==> config.mk <==
export PLATFORM = ihp-sg13g2
export DESIGN_NAME = mem_port_adapter
export DESIGN_NICKNAME = d
export VERILOG_FILES = /design/src/rtl/mem_port_adapter.sv
export SDC_FILE = /design/constraint.sdc
export NUM_CORES = 1
export LEC_CHECK = 0
export BUFFER_PORTS_ARGS = -buffer_cell sg13g2_buf_2
export CAP_MARGIN = 20
export CORE_MARGIN = 35
export CORE_UTILIZATION = 40
export DETAILED_ROUTE_END_ITERATION = 10
export GPL_ROUTABILITY_DRIVEN = 0
export PLACE_DENSITY = 0.83
export SLEW_MARGIN = 15
export SYNTH_ARGS = -nofsm -noshare
export SYNTH_HDL_FRONTEND = slang
export SYNTH_SLANG_ARGS = --single-unit
==> constraint.sdc <==
create_clock -name clk -period 0.87 [get_ports clk]
set_input_delay 0.174 -clock clk [delete_from_list [all_inputs] [get_ports clk]]
set_output_delay 0.174 -clock clk [all_outputs]
set_load 0.005 [all_outputs]
==> src/rtl/mem_port_adapter.sv <==
// CPU multicycle memory port to request/grant/valid physical memory bridge.
// Optional abort-on-timeout is enabled by defining MEM_TIMEOUT_EN.
module mem_port_adapter #(
    parameter int TIMEOUT_CYCLES = 64
) (
    input  logic        clk,
    input  logic        rst_n,
    input  logic        mem_read,
    input  logic        mem_write,
    input  logic [31:0] mem_address,
    input  logic [31:0] mem_wdata,
    input  logic [3:0]  mem_byte_enable,
    output logic [31:0] mem_rdata,
    output logic        mem_resp,
    output logic        mem_err,
    output logic        pmem_req,
    output logic        pmem_we,
    output logic [31:0] pmem_addr,
    output logic [31:0] pmem_wdata,
    output logic [3:0]  pmem_be,
    input  logic        pmem_gnt,
    input  logic        pmem_rvalid,
    input  logic [31:0] pmem_rdata
);

    localparam logic [1:0] S_IDLE = 2'd0;
    localparam logic [1:0] S_REQ  = 2'd1;
    localparam logic [1:0] S_WAIT = 2'd2;
    localparam logic [1:0] S_RESP = 2'd3;

    logic [1:0]  state_reg, state_next;
    logic        we_reg;
    logic [31:0] addr_reg, wdata_reg, rdata_reg;
    logic [3:0]  be_reg;
    logic        err_reg, skip_reg;

    logic        accept, complete, abort, stray, err_set;
    logic        timeout_hit, drain_active;

    // Address lanes below word granularity are never forwarded.
    logic unused_addr_bits;
    assign unused_addr_bits = ^mem_address[1:0];

`ifdef MEM_TIMEOUT_EN
    localparam int CW = (TIMEOUT_CYCLES > 2) ? $clog2(TIMEOUT_CYCLES) : 1;
    logic [CW-1:0] cnt_reg;
    logic          drain_reg;

    assign timeout_hit  = ((state_reg == S_REQ) || (state_reg == S_WAIT)) &&
                          (cnt_reg == CW'(TIMEOUT_CYCLES - 1));
    assign drain_active = drain_reg;

    // drain_reg swallows the late rvalid of an access that was granted but aborted.
    always_ff @(posedge clk or negedge rst_n) begin
        if (!rst_n) begin
            cnt_reg   <= '0;
            drain_reg <= 1'b0;
        end else begin
            if (accept)
                cnt_reg <= '0;
            else if ((state_reg == S_REQ) || (state_reg == S_WAIT))
                cnt_reg <= cnt_reg + CW'(1);
            if (abort && ((state_reg == S_WAIT) || pmem_gnt))
                drain_reg <= 1'b1;
            else if (pmem_rvalid && drain_reg)
                drain_reg <= 1'b0;
        end
    end
`else
    localparam int unused_timeout_cycles = TIMEOUT_CYCLES;
    assign timeout_hit  = 1'b0;
    assign drain_active = 1'b0;
`endif

    always_comb begin
        state_next = state_reg;
        accept     = 1'b0;
        complete   = (state_reg == S_WAIT) && pmem_rvalid && !drain_active;
        abort      = timeout_hit && !complete;
        stray      = pmem_rvalid && !drain_active && (state_reg != S_WAIT);
        err_set    = stray || abort;
        case (state_reg)
            S_IDLE: begin
                // skip_reg marks the cycle after RESP, where the CPU request is stale.
                if (!skip_reg && (mem_read || mem_write)) begin
                    accept     = 1'b1;
                    state_next = S_REQ;
                    if (mem_read && mem_write)
                        err_set = 1'b1;
                end
            end
            S_REQ:   if (pmem_gnt) state_next = S_WAIT;
            S_WAIT:  if (complete) state_next = S_RESP;
            default: state_next = S_IDLE;
        endcase
        if (abort)
            state_next = S_RESP;
    end

    always_ff @(posedge clk or negedge rst_n) begin
        if (!rst_n) begin
            state_reg <= S_IDLE;
            we_reg    <= 1'b0;
            addr_reg  <= '0;
            wdata_reg <= '0;
            be_reg    <= '0;
            rdata_reg <= '0;
            err_reg   <= 1'b0;
            skip_reg  <= 1'b0;
        end else begin
            state_reg <= state_next;
            skip_reg  <= (state_reg == S_RESP);
            if (err_set)
                err_reg <= 1'b1;
            if (accept) begin
                we_reg    <= mem_write;
                addr_reg  <= {mem_address[31:2], 2'b00};
                wdata_reg <= mem_wdata;
                be_reg    <= mem_byte_enable;
            end
            if (abort)
                rdata_reg <= '0;
            else if (complete && !we_reg)
                rdata_reg <= pmem_rdata;
        end
    end

    assign pmem_req   = (state_reg == S_REQ);
    assign mem_resp   = (state_reg == S_RESP);
    assign mem_err    = err_reg;
    assign mem_rdata  = rdata_reg;
    assign pmem_we    = we_reg;
    assign pmem_addr  = addr_reg;
    assign pmem_wdata = wdata_reg;
    assign pmem_be    = be_reg;

endmodule

==> out/metrics.yaml, run 1 <==
final_layout:
  finish.instance_area_sq_um: 10900
  drive_gt1_share_pct: 50.6
  post-route-util_pct: 61.1
  antenna_cells_inserted: 0
  instances_no_fill: 544
  fin_nets: 637
  area.growth.synth_to_final_pct: 48.3
timing:
  final_critical_period_ns: 1.02
  max_fanout_violation_count: 1
  finalHoldWorstSlack_ns: 0.0261
  slew_violations: 0
  slew_headroom_pct: 91.1
  finalCritPeriodShare_pct: 117
  grt_setup_unrepaired: "true"
  finalHoldViolCount: 0
  setup-violations-final: 100
  skew_ns: 0.00592
  max_freq_ghz: 0.985
  worst_case_setup_margin_in_the_final_layout_ns: -0.145
  least_margin_pin_slew_ns: 0.224
detailed_routing:
  drt_wl_total_mm: 20.8
  route.metal4.wl_um: 34
  ant_nets: 0
  dr.first_iter.drc_count: 74
  first_pass_iters: 4
  drt_drc_violations_left: 0
  wl_per_cell_um: 38.2
  dr_total_vias: 2852
  detail_route.vias_per_cell: 5.24
  metal3_wirelength_mm: 9.37
  route.layer.metal2.wl_mm: 11.4
setup_path:
  rrSetupSlack_ns: -0.15
  critPathTopFamily: "simple AND/OR/NAND/NOR gates"
  worst_ep_required_time_ns: 1.09
  criticalPathCategory: "flop to flop"
  worstReg2RegStart: "state_reg[1]"
  worstSetupStartpointType: "flop"
  cp_max_fo: 8
  max_stage_delay_ns: 0.20
  timing.reg2reg.worst_path_depth: 6
  worstSetupEndpointType: "flop"
  worst_path_most_repeated_cell: "sg13g2_buf_16"
  cp_cell_sequence: "buf_1, nor2b_2, and3_2, buf_16, buf_16, mux2_1"
  critPathBufInv: 3
  worst_r2r_endpoint: "mem_rdata[15]"
  worst_path_max_delay_cell: "sg13g2_dfrbpq_2"
  arrival_ns: 1.23
min_path:
  worstHoldEndpoint: "mem_rdata[0]"
  worstHoldPathCells: 2
  holdCritStartpoint: "pmem_rdata[0]"
  worst_hold_path_type: "primary input to flop"
clocking:
  clock-root-buffer: "sg13g2_buf_4"
  clkTransAtPathRegs_ns: 0.04
  tritoncts.num_buffers: 17
  clk_path_buf_depth: 2
  worstSkewPairLatency_ns: 0.34
  cts_sinks: 103
  cts_tree: "done"
  cts_htree_levels: 4
floorplanning:
  die_w_um: 206
  initial_core_utilization_pct: 41.2
  tap-cell-count: 0
  die_h_um: 206
  num_rows: 35
  design.portCount: 210
  core-area_sq_um: 17900
  fp.dieArea_sq_um: 42300
yosys:
  yosys.area_share.simple_pct: 1.43
  main_combinational_cell_family_by_area_after_synthesis: "multiplexers"
  synthMuxAreaShare_pct: 24.3
  post_synth_most_frequent_cells: "sg13g2_dfrbpq_1 (103), sg13g2_mux2_1 (90), sg13g2_buf_8 (8), sg13g2_mux2_2 (8)"
  syn-instance-count: 234
  yosys.cell_types.count: 21
  syn_area_sq_um: 7370
  post-synth-top-count-cell: "sg13g2_dfrbpq_1"
  synth-warning-count: 1
  synth-compound-area-share_pct: 0.689
  synth.yosys.seq_area_share_pct: 68.4
  synth.top_cells.by_area: "sg13g2_dfrbpq_1 (68%), sg13g2_mux2_1 (22%), sg13g2_buf_8 (2.6%), sg13g2_mux2_2 (2.2%), sg13g2_buf_16 (1.8%)"
  synth_ff_type: "sg13g2_dfrbpq_1"
  postSynthRegisterBits: 103
  synth_area_leader_cell: "sg13g2_dfrbpq_1"
  synth.avg_cell_area_sq_um: 31.5
  synth_top_area_share_pct: 68.4
  synth-xor-area-share_pct: 0
grt:
  grt_util_all_layers_pct: 6.21
  grt_max_degree: 17
  initial_antenna_violation_count: 0
  wire_length_of_the_first_global_routing_pass_mm: 27.6
  number_of_global_route_vias_before_repair: 3074
  overflow: 0
place:
  place.port_buffers: 205
  post_dp_cell_area_sq_um: 9480
  dpl.cell_count: 470
  hpwl_after_dpl_mm: 17.0
job:
  maxCapViolations: 0
pwr:
  p_leak_nw: 553
  power.density_nw_per_um2: 1790
  max-vdd-ir-drop_mv: 10.5
run_status:
  status: "finished with violations"
  violations_in_the_final_reports: "fanout limit, setup timing"
-- repair_timing --
action | CTS | global route
resized for setup | 24 | 9
hold buffers | 0 | 29
setup endpoints to repair | 102 | 103
pin swaps | 3 | 3
endpoints found under the hold margin | 0 | 29
setup buffers | 11 | 2
-- power by group --
| group | total, W | internal [W] | switching [W] |
|---|---|---|---|
| Clock | 0.00267 | 0.00150 | 0.00118 |
| Sequential | 0.0104 | 0.00964 | 0.000786 |
| Combinational | 0.00650 | 0.00429 | 0.00221 |
| Total | 0.0196 | 0.0154 | 0.00417 |
-- metrics by stage --
step	setup WS, ns	TNS (ns)	power [W]
3_3_place_gp	-0.146	-8.18	0.0160
2_1_floorplan	-0.0466	-1.20	0.0134
6_report	-0.145	-11.55	0.0196
4_1_cts	-0.141	-10.32	0.0195
5_1_grt	-0.209	-17.09	0.0205
3_5_place_dp	-0.189	-10.72	0.0163
-- kinds of logic (layout without fill, tap and decap cells) --
logic type             Yosys count  after routing
and+or+nand+nor                 10             10
buffers and inverters           17            326
DFF                            103            103
other                            1              2
AOI/OAI and AO/OA                5              5
muxes                           98             98
-- cells in the final DEF, fill, tap and decap left out, types with 2 or more instances in the layout --
cell type / netlist / layout
sg13g2_mux2_1: 90 / 90
sg13g2_buf_8: 8 / 27
sg13g2_buf_1: 2 / 26
sg13g2_tielo: 1 / 2
sg13g2_dfrbpq_1: 103 / 100
sg13g2_nand2b_1: 2 / 2
sg13g2_nor2b_2: 2 / 3
sg13g2_o21ai_1: 2 / 2
sg13g2_dlygate4sd3_1: 0 / 29
sg13g2_buf_4: 1 / 2
sg13g2_mux2_2: 8 / 8
sg13g2_buf_2: 0 / 218
sg13g2_buf_16: 3 / 12
sg13g2_inv_1: 3 / 12
sg13g2_dfrbpq_2: 0 / 3
-- final cells by class --
type	count	area (sq um)
multi-input combinational	113	1950
timing repair buffer	291	3410
sequential	103	5050
tie	2	14.5
clock inverter	9	49.0
clock buffer	23	435
inverter	3	16.3
fill	815	6970
-- worst max-delay path by stage --
stage | from | slack [ns] | end | cells past startpoint
after CTS | state_reg[0] | -0.14 | pmem_wdata[15] | 5
final | state_reg[1] | -0.15 | mem_rdata[15] | 6
after detailed placement | state_reg[1] | -0.19 | pmem_wdata[12] | 4
after global routing | state_reg[1] | -0.21 | pmem_wdata[24] | 5
after global placement | state_reg[1] | -0.15 | pmem_wdata[10] | 4
after floorplan | state_reg[1] | -0.05 | pmem_addr[26] | 6
-- layer usage --
metal / global-route usage (%) / vias up / share of wire [%]
Metal5: 0 / - / 0
Metal2: 14.9 / 1326 / 55
Metal1: - / 1514 / -
Metal3: 10.4 / 12 / 45
Metal4: 0 / 0 / 0.16
Note: power is estimated with default switching activity, not from simulation.
==> inputs of run 2 (changes only) <==
--- a/config.mk
+++ b/config.mk
@@ -11,6 +11,7 @@
 export CORE_UTILIZATION = 40
 export DETAILED_ROUTE_END_ITERATION = 10
 export GPL_ROUTABILITY_DRIVEN = 0
+export HOLD_SLACK_MARGIN = 0.03
 export PLACE_DENSITY = 0.83
 export SLEW_MARGIN = 15
 export SYNTH_ARGS = -nofsm -noshare
==> constraint.sdc (replaced) <==
create_clock -name clk -period 0.87 [get_ports clk]
set_input_delay 0.087 -clock clk [delete_from_list [all_inputs] [get_ports clk]]
set_output_delay 0.087 -clock clk [all_outputs]
set_load 0.005 [all_outputs]
==> run 2 against run 1 <==
The flow still finishes with violations (fanout limit, setup timing). Sequential power about the same. Utilization up 6.4 points. Maximum frequency down 1.7%. Global-route usage up 1.2 points. Die area unchanged. Via count up 15%. Count of clock-buffer cells in the layout down 6. Largest cell class unchanged.
==> out/metrics.yaml, run 2 (synthesis results as in run 1) <==
run_status:
  status: "finished with violations"
  violations_in_the_final_reports: "fanout limit, setup timing"
timing:
  setup-violations-final: 102
  least_margin_pin_slew_ns: 0.222
  worst_case_setup_margin_in_the_final_layout_ns: -0.163
  max_freq_ghz: 0.968
  skew_ns: 0.00773
  final_critical_period_ns: 1.03
  max_fanout_violation_count: 1
  finalHoldViolCount: 0
  finalCritPeriodShare_pct: 119
  grt_setup_unrepaired: "true"
  slew_headroom_pct: 91.1
  slew_violations: 0
  finalHoldWorstSlack_ns: 0.102
setup_path:
  worstSetupEndpointType: "flop"
  cp_max_fo: 8
  arrival_ns: 1.26
  criticalPathCategory: "flop to flop"
  worstSetupStartpointType: "flop"
  rrSetupSlack_ns: -0.16
  worst_ep_required_time_ns: 1.09
place:
  post_dp_cell_area_sq_um: 9510
  dpl.cell_count: 470
  hpwl_after_dpl_mm: 17.1
  place.port_buffers: 205
detailed_routing:
  dr.first_iter.drc_count: 169
  wl_per_cell_um: 39.5
  first_pass_iters: 4
  dr_total_vias: 3288
  drt_wl_total_mm: 24.2
  drt_drc_violations_left: 0
  ant_nets: 0
  detail_route.vias_per_cell: 5.38
final_layout:
  instances_no_fill: 611
  post-route-util_pct: 67.4
  layout_common_cells: "sg13g2_buf_2 (218), sg13g2_dlygate4sd3_1 (102), sg13g2_dfrbpq_1 (101)"
  drive_gt1_share_pct: 44.8
  fin_nets: 710
  final_common_cell: "sg13g2_buf_2"
  area.growth.synth_to_final_pct: 63.7
  antenna_cells_inserted: 0
  finish.instance_area_sq_um: 12100
grt:
  overflow: 0
  initial_antenna_violation_count: 0
  grt_max_degree: 17
  wire_length_of_the_first_global_routing_pass_mm: 33.0
  grt_util_all_layers_pct: 7.37
  number_of_global_route_vias_before_repair: 3667
clocking:
  cts_tree: "done"
  worstSkewPairLatency_ns: 0.34
  cts_sinks: 103
  clk_path_buf_depth: 2
  cts_htree_levels: 4
  clock-root-buffer: "sg13g2_buf_4"
  clkTransAtPathRegs_ns: 0.04
  tritoncts.num_buffers: 17
floorplanning:
  tap-cell-count: 0
  core-area_sq_um: 17900
  design.portCount: 210
  die_w_um: 206
  initial_core_utilization_pct: 41.2
  fp.dieArea_sq_um: 42300
  die_h_um: 206
  num_rows: 35
job:
  maxCapViolations: 0
pwr:
  design_power_total_w: 0.0200
  power.density_nw_per_um2: 1660
  p_leak_nw: 508
  max-vdd-ir-drop_mv: 18.6
min_path:
  worst_hold_path_type: "primary input to async pin"
[run 2: critical path, cell delays in order, from the launching register on]
cell	delay, ns
sg13g2_dfrbpq_2	0.19
sg13g2_nor3_2	0.11
sg13g2_nor2b_2	0.18
sg13g2_buf_2	0.12
sg13g2_buf_8	0.08
sg13g2_buf_16	0.08
sg13g2_mux2_1	0.16
[run 2: metal layers]
metal | global-route usage (%) | vias to the layer above | wire (um)
Metal5 | 0 | - | 13
Metal4 | 0.0617 | 2 | 238
Metal3 | 11.2 | 48 | 10100
Metal2 | 19.0 | 1587 | 13800
Metal1 | - | 1651 | -
[run 2: layout make-up]
cell class                 instances  area (sq um)
clock buffer                      17           392
clock inverter                     9          49.0
fill                             737          5840
inverter                           3          16.3
multi-input combinational        113          1960
sequential                       103          5050
tie                                2          14.5
timing repair buffer             364          4590
[run 2: worst paths after layout]
check / end / cells after the start / from
setup / recovery: pmem_addr[28] / 6 / state_reg[1]
hold / removal: pmem_wdata[16] / 2 / rst_n
setup reg to reg: pmem_addr[28] / 6 / state_reg[1]
hold reg to reg: mem_err / 2 / mem_err
max in group asynchronous: mem_rdata[16] / 3 / rst_n
min in group clk: pmem_wdata[3] / 3 / mem_wdata[3]
[run 2: repair_timing]
item	in CTS	in global routing
resized for setup	16	17
setup buffers	11	5
pin swaps	3	2
endpoints found under the setup margin	102	103
endpoints found under the hold margin	102	0
hold buffers	102	0
[run 2: per-stage QoR]
stage	setup TNS (ns)	setup slack (ns)
CTS	-10.30	-0.129
floorplan	-1.20	-0.0466
detailed placement	-10.16	-0.166
global route	-16.98	-0.208
finish	-12.89	-0.163
global placement	-8.42	-0.134
[run 2: power breakdown]
part	switching (W)	internal, W	total [W]
registers	0.000848	0.00965	0.0105
logic	0.00238	0.00454	0.00692
clock network	0.00116	0.00142	0.00258
total	0.00438	0.0156	0.0200
==> inputs of run 3 (changes only) <==
--- a/config.mk
+++ b/config.mk
@@ -7,11 +7,13 @@
 export LEC_CHECK = 0
 export BUFFER_PORTS_ARGS = -buffer_cell sg13g2_buf_2
 export CAP_MARGIN = 20
+export CORE_ASPECT_RATIO = 0.6
 export CORE_MARGIN = 35
 export CORE_UTILIZATION = 40
 export DETAILED_ROUTE_END_ITERATION = 10
 export GPL_ROUTABILITY_DRIVEN = 0
 export HOLD_SLACK_MARGIN = 0.03
+export MAX_ROUTING_LAYER = Metal4
 export PLACE_DENSITY = 0.83
 export SLEW_MARGIN = 15
 export SYNTH_ARGS = -nofsm -noshare
==> run 3 against run 2 <==
The run still ends with fanout limit, setup timing unresolved. Final cell count decreased by 0.82%. Worst hold slack got worse by 0.044 ns. Register-to-register slack improved by 0.07 ns. Combinational power shrank 4.0%. First-iteration DRC count is 8.9% lower. Critical endpoint is now pmem_wdata[18]. Largest power group unchanged. Utilization rose by 1.5 points. Highest routed layer is now Metal4.
==> out/metrics.yaml, run 3 (synthesis results as in run 1) <==
clocking:
  clkTransAtPathRegs_ns: 0.03
  tritoncts.num_buffers: 17
  cts_tree: "done"
  cts_htree_levels: 4
  worstSkewPairLatency_ns: 0.30
  clock-root-buffer: "sg13g2_buf_8"
  clk_path_buf_depth: 2
  cts_sinks: 103
place:
  dp_slack_ns: -0.151
  post_dp_cell_area_sq_um: 9490
  hpwl_after_dpl_mm: 17.4
  place.port_buffers: 205
  dpl.cell_count: 470
timing:
  least_margin_pin_slew_ns: 0.207
  slew_violations: 0
  grt_setup_unrepaired: "true"
  final_critical_period_ns: 0.967
  max_freq_ghz: 1.03
  setup-violations-final: 100
  skew_ns: 0.0117
  max_fanout_violation_count: 1
  timing.setup.tns_ns: -6.99
  worst_case_setup_margin_in_the_final_layout_ns: -0.0970
  slew_headroom_pct: 91.8
  finalHoldViolCount: 0
  finalCritPeriodShare_pct: 111
setup_path:
  cp_cell_sequence: "nor3_2, nor2b_2, buf_8, buf_8, mux2_1"
  worst_path_most_repeated_cell: "sg13g2_buf_8"
  worstSetupStartpointType: "flop"
  path_length_in_cells_of_the_critical_path: 5
  worst_ep_required_time_ns: 1.05
  arrival_ns: 1.15
  worst_path_max_delay_cell: "sg13g2_dfrbpq_2"
  criticalPathCategory: "flop to flop"
  worstSetupEndpointType: "flop"
  critPathTopFamily: "simple AND/OR/NAND/NOR gates"
  critPathBufInv: 2
  timing.reg2reg.worst_path_depth: 5
  cp_max_fo: 8
  max_stage_delay_ns: 0.19
grt:
  wire_length_of_the_first_global_routing_pass_mm: 33.3
  overflow: 0
  number_of_global_route_vias_before_repair: 3671
  grt_util_all_layers_pct: 9.92
  initial_antenna_violation_count: 0
  grt_max_degree: 17
detailed_routing:
  wl_per_cell_um: 39.0
  drt_wl_total_mm: 23.6
  detail_route.vias_per_cell: 5.45
  drt_drc_violations_left: 0
  metal3_wirelength_mm: 10.4
  dr_total_vias: 3301
  ant_nets: 0
  route.layer.metal2.wl_mm: 12.5
  first_pass_iters: 4
  dr.first_iter.drc_count: 154
  route.metal4.wl_um: 749
pwr:
  p_leak_nw: 497
  power.density_nw_per_um2: 1730
  max-vdd-ir-drop_mv: 14.8
run_status:
  violations_in_the_final_reports: "fanout limit, setup timing"
  status: "finished with violations"
final_layout:
  area.growth.synth_to_final_pct: 67.0
  instances_no_fill: 606
  final_common_cell: "sg13g2_buf_2"
  post-route-util_pct: 68.9
  fin_nets: 705
  drive_gt1_share_pct: 44.7
  antenna_cells_inserted: 0
  layout_common_cells: "sg13g2_buf_2 (214), sg13g2_dlygate4sd3_1 (102), sg13g2_dfrbpq_1 (101)"
  filler_cell_count: 721
  finish.instance_area_sq_um: 12300
min_path:
  worst_hold_path_type: "primary input to async pin"
floorplanning:
  tap-cell-count: 0
  initial_core_utilization_pct: 41.2
  design.portCount: 210
  num_rows: 27
  core-area_sq_um: 17900
  die_h_um: 175
  fp.dieArea_sq_um: 43000
  die_w_um: 245
job:
  maxCapViolations: 0
## run 3: area by class of cell
cell class	instances	area (sq um)	area share, %
Clock inverter	9	49.0	0.398
Timing Repair Buffer	359	4480	36.4
Inverter	3	16.3	0.133
Sequential cell	103	5050	41.0
Multi-Input combinational cell	113	1950	15.9
Tie cell	2	14.5	0.118
Clock buffer	17	749	6.09
## run 3: per-layer routing
| metal | part of all wire [%] | up-vias | GRT usage, % |
|---|---|---|---|
| Metal2 | 53 | 1581 | 17.8 |
| Metal3 | 44 | 74 | 11.5 |
| Metal1 | - | 1646 | - |
| Metal4 | 3.2 | 0 | 0.0895 |
| Metal5 | 0 | - | - |
## run 3: power by group
| part | switching (W) | internal [W] |
|---|---|---|
| logic | 0.00231 | 0.00433 |
| registers | 0.000850 | 0.00966 |
| clock network | 0.00136 | 0.00278 |
## run 3: per-stage QoR
step	power [W]	hold WS, ns
final	0.0213	0.0586
after global routing	0.0222	0.0456
after CTS	0.0211	0.00483
after detailed placement	0.0163	0.277
after global placement	0.0161	0.276
after floorplan	0.0134	0.184
## run 3: final timing paths
path / from / endpoint / slack, ns
max: state_reg[0] / pmem_wdata[18] / -0.1
min: rst_n / pmem_addr[18] / 0.06
max reg2reg: state_reg[0] / pmem_wdata[18] / -0.1
min reg2reg: mem_err / mem_err / 0.31
max in group asynchronous: rst_n / pmem_addr[16] / 0.45
min in group clk: pmem_rvalid / mem_rdata[24] / 0.25
## run 3: timing repair
action | CTS | global route
setup buffers | 4 | 5
pin swaps | 2 | 1
setup endpoints to repair | 97 | 100
hold buffers | 101 | 1
endpoints found under the hold margin | 102 | 2
resized for setup | 21 | 14
cloned | 0 | 0
